`src/rtl/overlap_accum_seq.sv`:
```
// Four-beat overlapped accumulator: P1/P4 land on even bits (P4 shifted up by one
// lane), P2/P3 on odd bits; the result is held until downstream takes it.

module overlap_accum_lane (
  input  logic       clk,
  input  logic       rst,
  input  logic       clr,
  input  logic       take,
  input  logic [1:0] idx,
  input  logic       d,
  input  logic       d_prev,
  output logic [1:0] bits
);
  // bits[0] is ACC[2i] (P1[i] ^ P4[i-1]), bits[1] is ACC[2i+1] (P2[i] ^ P3[i])
  always_ff @(posedge clk) begin
    if (rst || clr) begin
      bits <= '0;
    end else if (take) begin
      case (idx)
        2'd0:    bits <= {1'b0, d};
        2'd1,
        2'd2:    bits[1] <= bits[1] ^ d;
        default: bits[0] <= bits[0] ^ d_prev;
      endcase
    end
  end
endmodule

module overlap_accum_seq #(
  parameter int W       = 117,
  parameter bit OUT_REG = 1
) (
  input  logic         clk,
  input  logic         rst,
  input  logic         clr,
  input  logic         in_valid,
  output logic         in_ready,
  input  logic [W-1:0] in_data,
  output logic [1:0]   beat_idx,
  output logic         out_valid,
  input  logic         out_ready,
  output logic [2*W:0] out_data
);
  typedef enum logic [1:0] {IDLE, COLLECT, HOLD} state_t;

  state_t               state, state_nx;
  logic [1:0]           idx, idx_nx;
  logic                 top, top_nx;
  logic                 take;
  logic [W-1:0]         d_ext;
  logic [W-1:0][1:0]    lane_bits;
  logic [2*W:0]         acc;

  assign out_valid = (state == HOLD);
  assign in_ready  = !out_valid;
  assign beat_idx  = idx;
  // clr blocks acceptance in its own cycle
  assign take      = in_valid && in_ready && !clr;
  assign d_ext     = {in_data[W-2:0], 1'b0};
  assign acc       = {top, lane_bits};

  always_ff @(posedge clk) begin
    if (rst) begin
      state <= IDLE;
      idx   <= '0;
      top   <= 1'b0;
    end else begin
      state <= state_nx;
      idx   <= idx_nx;
      top   <= top_nx;
    end
  end

  always_comb begin
    state_nx = state;
    idx_nx   = idx;
    top_nx   = top;
    if (clr) begin
      state_nx = IDLE;
      idx_nx   = '0;
      top_nx   = 1'b0;
    end else begin
      if (take) begin
        idx_nx = idx + 2'd1;
        if (idx == 2'd0) top_nx = 1'b0;
        if (idx == 2'd3) top_nx = in_data[W-1];
      end
      case (state)
        IDLE:    if (take) state_nx = COLLECT;
        COLLECT: if (take && idx == 2'd3) state_nx = HOLD;
        HOLD:    if (out_ready) state_nx = IDLE;
        default: state_nx = IDLE;
      endcase
    end
  end

  for (genvar i = 0; i < W; i++) begin : g_lane
    overlap_accum_lane u_lane (
      .clk    (clk),
      .rst    (rst),
      .clr    (clr),
      .take   (take),
      .idx    (idx),
      .d      (in_data[i]),
      .d_prev (d_ext[i]),
      .bits   (lane_bits[i])
    );
  end

  if (OUT_REG) begin : g_oreg
    logic [2*W:0] p4_spread;
    logic [2*W:0] out_q;

    always_comb begin
      p4_spread = '0;
      for (int i = 0; i < W; i++) p4_spread[2*i+2] = in_data[i];
    end

    // Captures the finished result on the last beat so it appears with out_valid
    always_ff @(posedge clk) begin
      if (rst || clr)                 out_q <= '0;
      else if (take && idx == 2'd3)   out_q <= acc ^ p4_spread;
    end
    assign out_data = out_q;
  end else begin : g_ocomb
    assign out_data = acc;
  end
endmodule

```
`config.mk`:
```
export PLATFORM = asap7
export DESIGN_NAME = overlap_accum_seq
export DESIGN_NICKNAME = d
export VERILOG_FILES = /design/src/rtl/overlap_accum_seq.sv
export SDC_FILE = /design/constraint.sdc
export NUM_CORES = 1
export LEC_CHECK = 0
export ABC_AREA = 1
export BUFFER_PORTS_ARGS = -buffer_cell BUFx2_ASAP7_75t_R
export CORE_MARGIN = 0.75
export CORE_UTILIZATION = 25
export CORNER = BC
export DETAILED_ROUTE_END_ITERATION = 8
export GPL_TIMING_DRIVEN = 0
export PLACE_DENSITY_LB_ADDON = 0.15
export SYNTH_ARGS = -nofsm -noshare
export SYNTH_HDL_FRONTEND = slang
export SYNTH_HIERARCHICAL = 1
export SYNTH_MINIMUM_KEEP_SIZE = 0
export SYNTH_SLANG_ARGS = --single-unit
```
`constraint.sdc`:
```
# times in ps, capacitances in fF
create_clock -name clk -period 2700 [get_ports clk]
set_input_delay 540 -clock clk [delete_from_list [all_inputs] [get_ports clk]]
set_output_delay 540 -clock clk [all_outputs]
set_load 10 [all_outputs]
```
# [After elaboration in Yosys (flattened, before gate mapping)]
# Cells that the tools add are included.
[op_classes] eq_ne=8 bitwise=235 add_sub_neg=1 n_mux=240 reduce_logical=17
[op_table] operator="$pmux W1 S2" n=233
[op_table] operator="$xor A235 B235 Y235" n=1
[op_table] operator="$xor A1 B1 Y1" n=233
[op_table] operator="$reduce_and A2 Y1" n=4
[op_table] operator="$eq A2 B2 Y1 const B" n=3
[op_table] operator="$mux W2" n=3
[op_table] operator="$pmux W2 S3" n=1
[op_table] operator="$eq A2 B1 Y1 const B" n=2
[op_table] operator="$logic_not A2 Y1" n=2
[op_table] operator="$ne A2 B2 Y1 const B" n=2
[op_table] operator="$reduce_bool A2 Y1" n=2
[op_table] operator="$reduce_or A2 Y1" n=2
[op_table] operator="$logic_and A1 B1 Y1" n=3
[op_table] operator="$mux W1" n=3
[op_table] operator="$reduce_and A3 Y1" n=1
[op_table] operator="$add A2 B1 Y2 const B" n=1
[op_table] operator="$logic_not A1 Y1" n=2
[op_table] operator="$ne A2 B1 Y1 const B" n=1
[op_table] operator="$logic_or A1 B1 Y1" n=1
[op_table] operator="$not A1 Y1" n=1
[totals] register_bits=474

# [Logic depth before layout (Yosys ltp)]
# Gate-level depths: netlist of run 1.
[logic_depth] depth_word=7 mapped_depth=8

# [Cells and area by module]
# The synthesis of run 1 kept the hierarchy.
[modules_own_cells] module="overlap_accum_lane" seq_area_each_um2=0.583 instances=117 cells_each=27 area_each_um2=2.945
[modules_own_cells] module="overlap_accum_seq" seq_area_each_um2=69.984 instances=1 cells_each=1296 area_each_um2=173.779

# [Least setup slack after synthesis of run 1]
# No wires, ideal clock.
[synth_timing] path_type="input port to flip-flop" startpoint="in clr" endpoint="reg idx[1], in the netlist beat_idx[1]" path_slack_ps=531.7 t_required_ps=2684.9 stages=5 arrival_ps=2153.1 cell_sequence="INVx1 > NAND2x1 > NOR2x1 > OA21x2 > OA21x2"
[synth_via] elab_chain_cells=2 elab_cells_between_ends=3
[synth_rtl] element="start, declared" line="35" text="input logic clr,"
[synth_rtl] element="$logic_not A1 Y1" line="58" text="assign take = in_valid && in_ready && !clr;"
[synth_rtl] element="$logic_and A1 B1 Y1" line="58"
[synth_rtl] element="net take" line="49" text="logic take;"
[synth_rtl] element="end signal, assigned" line="69" text="idx <= idx_nx;"
[synth_rtl] element="end, declared" line="47" text="logic [1:0] idx, idx_nx;"
# The timed path passes the listed nets, and every way through them passes these cells.
# A chain may end at the register's enable or synchronous reset.

# [Final worst setup path of run 1]
[layout_timing] startpoint="in clr" endpoint="reg g_lane[17].u_lane.bits[1]"
[layout_via] elab_chain_cells=3 elab_cells_between_ends=4
[layout_rtl] element="$logic_not A1 Y1" line="58"
[layout_rtl] element="$logic_and A1 B1 Y1" line="58"
[layout_rtl] element="net take" line="49"
[layout_rtl] element="$reduce_and A2 Y1 (no source line)"
[layout_rtl] element="end signal, assigned" line="20" text="2'd0: bits <= {1'b0, d};"
[layout_rtl] element="end signal, assigned" line="22" text="2'd2: bits[1] <= bits[1] ^ d;"
[layout_rtl] element="end, declared" line="12" text="output logic [1:0] bits"
# The timed path passes the listed nets, and every way through them passes these cells.

==> results of run 1 <==
Yosys cell counts, drive strengths merged:
| cell | number | share of area [%] |
|---|---|---|
| AOI211 | 117 | 3.9 |
| AOI21 | 472 | 11 |
| XNOR2 | 116 | 3.6 |
| NAND3 | 118 | 3.7 |
| XOR2 | 2 | 0.062 |
| BUF | 78 | 1.2 |
| AND2 | 117 | 2.0 |
| OR2 | 1 | 0.017 |
| DFFHQN | 474 | 27 |
| NOR2 | 710 | 13 |
| NOR3 | 1 | 0.056 |
| INV | 1181 | 11 |
| AO21 | 117 | 2.3 |
| NAND2 | 711 | 16 |
| OAI21 | 235 | 5.3 |
| OA21 | 4 | 0.079 |
| TIELO | 1 | 0.0084 |
sequential cells by signal, indices dropped and copies added, names as in the netlist:
| name | count |
|---|---|
| beat_idx | 2 |
| g_lane.u_lane/bits | 234 |
| out_data | 235 |
| state | 2 |
| top | 1 |
worst reg2reg max path: stages (launching register included):
cell      delay (ps)
DFFHQNx1          51
INVx2             11
NOR2x2            15
NOR2x2            49
BUFx16f           39
BUFx16f           25
BUFx16f           36
BUFx16f           43
BUFx16f           47
BUFx16f           43
INVx1             24
NOR2x1            11
AO21x2            21
NOR2x2             7
area by class of cell:
class	count	area, sq um	area share [%]
Buffer	78	6.17	1.05
Clock buffer	49	17.0	2.89
Clock inverter	11	1.25	0.213
Inverter	1181	58.6	9.95
Multi-Input combinational cell	2721	315	53.5
Sequential cell	474	138	23.5
Tap cell	421	12.3	2.08
Tie cell	1	0.0437	0.00742
Timing Repair Buffer	403	40.1	6.80
metrics by stage:
stage / setup slack (ps) / area [sq um] / instances
6_report: 1760 / 589 / 5339
2_1_floorplan: 532 / 518 / 4455
4_1_cts: 1820 / 589 / 5339
5_1_grt: 1771 / 589 / 5339
3_5_place_dp: 1725 / 571 / 5279
3_3_place_gp: -306 / 557 / 5236
how the worst max path moves through the flow:
stage                           endpoint  slack (ps)  cells after the start  from
3_5_place_dp   g_lane[16].u_lane/bits[1]        1725                     15   clr
6_report       g_lane[17].u_lane/bits[1]        1760                     15   clr
4_1_cts        g_lane[17].u_lane/bits[1]        1820                     15   clr
2_1_floorplan                beat_idx[1]         532                      5   clr
5_1_grt        g_lane[14].u_lane/bits[1]        1771                     16   clr
3_3_place_gp    g_lane[9].u_lane/bits[0]        -306                      8   clr
metal layers:
layer  up-vias  global-route usage, %  wire, um
M2       18200                   16.3      5470
M7           -                      0         0
M3         820                   13.5      5760
M4         254                   1.63       626
M5           6                   1.47       386
M1       14200                      -         -
M6           0                      0         0
cell families after synthesis:
logic type | Yosys count | share of synthesized area [%]
simple gates | 1658 | 35.0
buf+inv | 1259 | 12.5
compound gates | 945 | 22.2
flops | 474 | 26.7
xor+xnor | 118 | 3.65
other cells | 1 | 0.00844
report_power, final:
part / total, mW / switching (mW) / internal, mW
registers: 0.272 / 0.00298 / 0.269
clock network: 0.306 / 0.117 / 0.190
logic: 0.121 / 0.0745 / 0.0459
==> impl_metrics.ini, run 1 <==
[flow_run]
cap_violations = 0

[timing]
fin_skew_ps = 6.73
period_needed_ps = 940
worst_hold_slack_ps = 46.8
finalHoldViolCount = 0
max_freq_mhz = 1060
final.setup.tns_ps = 0
slew_headroom_pct = -16.3
period_share_pct = 34.8
setup_viol = 0
drv_slew = 36
worstMarginPinSlew_ps = 372
rsz0062_at_grt = no

[grt]
grt_pass1_wl_mm = 18.8
grt_overflow = 0
grt_max_degree = 68
grt_pass1_vias = 33000
grtUsageTotal_pct = 6.75

[layout]
area_growth_pct = 13.7
num-fill-cells = 9767
antenna_cells = 0
final_cell_mix = INVx1, NOR2x1, DFFHQNx1, AOI21x1, BUFx2
final_util_pct = 28.5
final_common_cell = INVx1
drive_gt1_share_pct = 35.0
layout.nets = 5016

[floorplanning]
rows = 168
die_area_sq_um = 2210
core-area_sq_um = 2060
die_y_um = 47.0
ios = 361
initial_core_util_pct = 25.1
fp.dieW_um = 47.0

[clock_tree]
cts_max_level = 2
root_buffer = BUFx16f
cts_resized = 0
cts_sinks = 474
clk_path_buf_depth = 3
cts_tree = done
clk_latency_ps = 69
cts_buffers = 34
cts-hold-fix-buffers = 0
post-cts-setup-buffers = 0
clk_pin_slew_ps = 13

[detailed_routing]
finalWirelength_mm = 12.2
wl_per_cell_um = 2.29
drt_iter0_drc = 291
drtAntennaViolNets = 0
drt-pass1-iter-count = 4
remaining_drc_errors = 0
viasPerCell = 6.27
vias = 33500

[yosys]
syn_inst = 4455
synth.distinct_cells = 24
ys_seq_elements = 474
syn_area_sq_um = 518
synth_warnings = 149
syn_area_per_cell_sq_um = 0.116
ys_seq_area_share_pct = 26.7
syn_nets = 4577

[hold_path]
hold-path-cell-count = 3
whs_endpoint = out_data[149]
worstHoldPathType = reg2reg
min_from = g_lane[74].u_lane/bits[1]

[pwr]
p_per_area_nw_per_um2 = 1190
power_mw = 0.699
p_leak_nw = 405
ir_drop_mv = 0.554

[critical_path]
critPathSlowestCell = NOR2x2
r2r_slack_ps = 2269
path_cells = BUFx4 > BUFx16f > INVx1 > NAND2x1 > NOR2x2 > BUFx16f > BUFx16f > BUFx16f > BUFx16f > BUFx16f > BUFx16f > INVx1 > NOR2x1 > AO21x2 > NOR2x2
timing.rr.end = g_lane[17].u_lane/bits[1]
worst_ep_required_time_ps = 2759
crit_path_start_kind = primary input
path_buf_inv = 10
crit_family = buffers and inverters
r2r_start = state[0]
endpoint_kind = register
reg2regPathDepth = 13
cp_common_cell = BUFx16f
worstSetupPathType = in2reg
cp_max_fo = 31
critPathMaxStageDelay_ps = 54
arrival_ps = 999

[status]
violations = slew limit
status = finished with violations

[place]
dp.final_hpwl_mm = 8.99
place_congestion = 0.525
portBuffers = 360
(Power assumes the default switching activity.)
==> inputs of run 2 (changes only) <==
--- a/config.mk
+++ b/config.mk
@@ -5,7 +5,7 @@
 export SDC_FILE = /design/constraint.sdc
 export NUM_CORES = 1
 export LEC_CHECK = 0
-export ABC_AREA = 1
+export ABC_AREA = 0
 export BUFFER_PORTS_ARGS = -buffer_cell BUFx2_ASAP7_75t_R
 export CORE_MARGIN = 0.75
 export CORE_UTILIZATION = 25
==> constraint.sdc (replaced) <==
# times in ps, capacitances in fF
create_clock -name clk -period 970 [get_ports clk]
set_input_delay 194 -clock clk [delete_from_list [all_inputs] [get_ports clk]]
set_output_delay 194 -clock clk [all_outputs]
set_load 10 [all_outputs]
==> run 2 against run 1 <==
The flow now finishes without violations. Sequential power increased to 2.8 times the previous value. Utilization decreased by 0.19 points. Register-to-register slack worse by 1800 ps. Global-route usage increased by 0.21 points. Synthesized cell count down 21%. Non-clock buffer count increased by 122. Setup slack worse by 1400 ps. Cell area down 7.8%. Via count down 3.7%. Clock skew grew 4.6 ps. Sequential share of layout area rose by 2.0 points.
==> impl_metrics.ini, run 2 <==
[hold_path]
worstHoldPathType = reg2reg

[critical_path]
crit_path_start_kind = primary input
worstSetupPathType = in2reg
worst_ep_required_time_ps = 1032
endpoint_kind = register
cp_max_fo = 95
arrival_ps = 720

[timing]
rsz0062_at_grt = no
worst_hold_slack_ps = 38.8
fin_skew_ps = 11.3
finalHoldViolCount = 0
period_needed_ps = 658
max_freq_mhz = 1520
setup_ws_ps = 312
setup_viol = 0
worstMarginPinSlew_ps = 279
slew_headroom_pct = 12.8
period_share_pct = 67.9
final.setup.tns_ps = 0
drv_slew = 0

[clock_tree]
cts_sinks = 474
root_buffer = BUFx16f
cts-hold-fix-buffers = 0
cts_tree = done
post-cts-setup-buffers = 0
clk_latency_ps = 75
cts_buffers = 31
cts_resized = 0
clk_path_buf_depth = 3
clk_pin_slew_ps = 13
cts_max_level = 1

[floorplanning]
initial_core_util_pct = 25.1
core-area_sq_um = 1920
die_area_sq_um = 2050
ios = 361
rows = 162
fp.dieW_um = 45.3
die_y_um = 45.3

[yosys]
synth.distinct_cells = 26
syn_area_per_cell_sq_um = 0.136
synth_warnings = 149
yosys.area.top_type = DFFHQNx1
syn_inst = 3534
synth.top_cell.area_share_pct = 28.8
synthSimpleGateAreaFrac_pct = 20.8
synth_xor_xnor_area_share_pct = 3.94
synthFlopType = DFFHQNx1
yosysMostFrequentCell = INVx1
async_flop_share_pct = 0
ys_seq_elements = 474
syn_nets = 3656
synth.top_cells.by_area = DFFHQNx1, AOI221x1, OA211x2
syn_area_sq_um = 480
ys_seq_area_share_pct = 28.8
synth_comb_area_leader = compound AO/OA/AOI/OAI gates
synthAdderAreaFrac_pct = 0
synth-compound-area-share_pct = 34.0
synth_commonest_cells = INVx1, DFFHQNx1, OA211x2

[pwr]
ir_drop_mv = 2.06
p_leak_nw = 388
p_per_area_nw_per_um2 = 3370

[detailed_routing]
drt-pass1-iter-count = 4
remaining_drc_errors = 0
vias = 32200
wl_per_cell_um = 2.79
drt_iter0_drc = 526
viasPerCell = 7.37
drtAntennaViolNets = 0
finalWirelength_mm = 12.2

[place]
pre_cts_ws_ps = 320
postPlaceCellArea_sq_um = 525
dp.final_hpwl_mm = 8.62
place_congestion = 0.527
portBuffers = 360

[status]
status = completed

[grt]
grt_max_degree = 101
m4_usage_pct = 1.44
grt_pass1_wl_mm = 17.9
grt-busiest-layer = M2
grt_pass1_vias = 30100
grtUsagem2_pct = 16.5
grtUsageTotal_pct = 6.97
grt_overflow = 0
m3_usage_pct = 14.2

[layout]
finish.instance_area_sq_um = 543
final_common_cell = INVx1
largest_reg_flops = 235
layout.nets = 4070
area_growth_pct = 13.1
antenna_cells = 0
final_cell_mix = INVx1, DFFHQNx1, BUFx2, OA211x2, AO21x1
drive_gt1_share_pct = 43.5

[flow_run]
cap_violations = 0
run 2: cell types whose count changed after synthesis, sizes merged, moves of 234 or more:
cell / delta
AOI21: -472
AOI221: +234
INV: -471
NAND2: -359
NOR2: -590
OA211: +354
OAI21: -234
run 2: per-stage QoR:
step	util, %	instances	total power [mW]
2_1_floorplan	-	3534	1.01
3_3_place_gp	27.1	4300	1.11
3_5_place_dp	27.4	4321	1.03
4_1_cts	28.3	4377	1.85
5_1_grt	28.3	4377	1.88
6_report	28.3	4377	1.83
run 2: worst max-delay path: stages:
cell     delay [ps]
BUFx3            12
BUFx16f          17
BUFx16f          25
INVx1            12
OA211x2          32
BUFx6f           18
BUFx12f          18
BUFx12f          28
BUFx24           32
BUFx24           45
INVx1            45
OA31x2           30
OA211x2          18
run 2: final cells by class:
type,count,area (sq um)
buffer,222,28.8
clock buffer,47,16.3
clock inverter,9,1.36
fill,8401,1370
inverter,710,31.2
multi-input combinational,2127,282
sequential,474,138
tap,406,11.8
tie,1,0.0437
timing repair buffer,381,33.2
run 2: path summary, 6_finish.rpt:
path                                            startpoint                         end  slack, ps  cells past startpoint
worst max-delay path                                   clr   g_lane[80].u_lane/bits[0]        312                     13
worst min-delay path            g_lane[113].u_lane/bits[1]  g_lane[113].u_lane/bits[1]         39                      1
worst max register to register                    state[0]   g_lane[80].u_lane/bits[0]        510                     10
worst min register to register  g_lane[113].u_lane/bits[1]  g_lane[113].u_lane/bits[1]         39                      1
run 2: report_power, final:
part	switching [mW]	internal (mW)	leakage, nW
combinational	0.131	0.108	293
sequential	0.0131	0.750	78.1
clock	0.317	0.509	17.4
total	0.461	1.37	388
run 2: logic make-up (layout without fill, tap and decap cells):
kind of cell	after synthesis	count (layout)
compound gates	1063	1063
simple gates	946	946
buf+inv	932	1369
flops	474	474
xor+xnor	118	118
other cells	1	1
run 2: layer usage:
metal	vias up	wire length, um	share of wire, %
M4	295	575	4.7
M5	0	466	3.8
M3	916	5850	48
M6	0	0	0
M7	-	0	0
M1	13000	-	-
M2	18000	5320	44
==> inputs of run 3 (changes only) <==
--- a/config.mk
+++ b/config.mk
@@ -5,7 +5,7 @@
 export SDC_FILE = /design/constraint.sdc
 export NUM_CORES = 1
 export LEC_CHECK = 0
-export ABC_AREA = 0
+export ABC_AREA = 1
 export BUFFER_PORTS_ARGS = -buffer_cell BUFx2_ASAP7_75t_R
 export CORE_MARGIN = 0.75
 export CORE_UTILIZATION = 25
==> constraint.sdc (replaced) <==
# times in ps, capacitances in fF
create_clock -name clk -period 652 [get_ports clk]
set_input_delay 130.4 -clock clk [delete_from_list [all_inputs] [get_ports clk]]
set_output_delay 130.4 -clock clk [all_outputs]
set_load 10 [all_outputs]
==> run 3 against run 2 <==
Setup slack worse by 180 ps. Non-clock buffer count is 130 lower. Cell area is 8.2% higher. Clock-buffer cell count is 1 lower. Sequential share of layout area is 1.9 points lower. Clock power is 48% higher. Worst hold slack better by 0.60 ps. Largest cell class unchanged. Largest power group unchanged.
==> impl_metrics.ini, run 3 (synthesis gave the netlist of run 1 again) <==
[status]
status = completed

[pwr]
p_leak_nw = 403
power_mw = 2.85
ir_drop_mv = 2.79
p_per_area_nw_per_um2 = 4850

[detailed_routing]
wl_m3_mm = 5.90
viasPerCell = 6.26
wl_per_cell_um = 2.31
vias = 33300
m4WireLength_um = 647
drt_iter0_drc = 419
finalWirelength_mm = 12.3
drt-pass1-iter-count = 4
remaining_drc_errors = 0
top_layer_used = M6
drtAntennaViolNets = 0
m2_length_mm = 5.44

[clock_tree]
cts-hold-fix-buffers = 0
clk_latency_ps = 75
cts_sinks = 474
clk_pin_slew_ps = 14
cts_tree = done
root_buffer = BUFx16f
cts_max_level = 1
cts_buffers = 31
post-cts-setup-buffers = 0
clk_path_buf_depth = 3
cts_resized = 0

[critical_path]
r2r_slack_ps = 179
endpoint_kind = register
arrival_ps = 575
worstSetupPathType = in2reg
worst_ep_required_time_ps = 711
cp_max_fo = 31
crit_path_start_kind = primary input

[timing]
setup_ws_ps = 137
final.setup.tns_ps = 0
drv_slew = 0
period_share_pct = 79.0
max_freq_mhz = 1940
slew_headroom_pct = 14.8
rsz0062_at_grt = no
setup_viol = 0
fin_skew_ps = 10.1
worstMarginPinSlew_ps = 273
finalHoldViolCount = 0
period_needed_ps = 515

[layout]
num-fill-cells = 9794
final_cell_mix = INVx1, NOR2x1, DFFHQNx1, AOI21x1, BUFx2
regArea_sq_um = 138
multi_input_area_sq_um = 316
final_util_pct = 28.5
area_growth_pct = 13.4
layout.nets = 5005
instances_no_fill = 5328
largest_reg_flops = 235
drive_gt1_share_pct = 34.9
final_common_cell = INVx1
antenna_cells = 0

[floorplanning]
die_area_sq_um = 2210
fp.dieW_um = 47.0
core-area_sq_um = 2060
die_y_um = 47.0
ios = 361
initial_core_util_pct = 25.1
rows = 168

[flow_run]
cap_violations = 0

[place]
place_congestion = 0.528
dp.final_hpwl_mm = 8.92
dp_cells = 5271
portBuffers = 360
pre_cts_ws_ps = 78.8

[grt]
grt_overflow = 0
grt_pass1_wl_mm = 18.9
grt_max_degree = 107
grt_pass1_vias = 33100
grtUsageTotal_pct = 6.76

[hold_path]
worstHoldPathType = reg2reg
-- run 3: cell count changes in the layout (fill, tap and decap cells not counted), sizes merged, moves of 119 or more --
cell / change
NOR2: +590
AOI21: +472
INV: +471
NAND2: +359
OA211: -354
AOI221: -234
OAI21: +234
BUF: -131
AO21: -119
-- run 3: path summary, 6_finish.rpt --
| kind | cells after the start | end | start |
|---|---|---|---|
| setup / recovery | 15 | g_lane[13].u_lane/bits[1] | clr |
| hold / removal | 3 | out_data[193] | g_lane[96].u_lane/bits[1] |
| setup reg to reg | 8 | g_lane[11].u_lane/bits[1] | beat_idx[1] |
| hold reg to reg | 3 | out_data[193] | g_lane[96].u_lane/bits[1] |
-- run 3: critical path, cell delays in order --
cell	delay (ps)
BUFx4	28
BUFx16f	29
INVx8	8
NAND2x2	16
NOR2x2	46
BUFx16f	37
BUFx16f	27
BUFx16f	21
BUFx16f	27
BUFx16f	20
BUFx16f	27
INVx1	23
NOR2x1	12
AO21x2	21
NOR2x2	7
-- run 3: per-layer routing --
metal | global-route usage [%] | vias to the layer above
M1 | - | 14200
M2 | 16.2 | 18100
M3 | 13.8 | 788
M4 | 1.56 | 249
M5 | 1.21 | 4
M6 | 0 | 0
M7 | 0 | -
-- run 3: cell type report --
class                      instances  share of cell area [%]
buffer                            78                    1.05
clock buffer                      46                    2.74
clock inverter                    11                   0.283
inverter                        1181                    10.1
multi-input combinational       2721                    53.7
sequential                       474                    23.5
tap                              421                    2.09
tie                                1                 0.00744
timing repair buffer             395                    6.56
-- run 3: power by group --
part           leakage [nW]  internal, mW  switching (mW)  total (mW)
clock                  17.3         0.754           0.471        1.22
combinational           307         0.193           0.309       0.502
sequential             78.1          1.11          0.0127        1.13
-- run 3: per-stage QoR --
step,cell area (sq um),hold slack (ps)
final,588,39.4
after global routing,588,42.2
after CTS,588,26.2
after detailed placement,570,46.6
after global placement,557,46.7
after floorplan,519,45.4
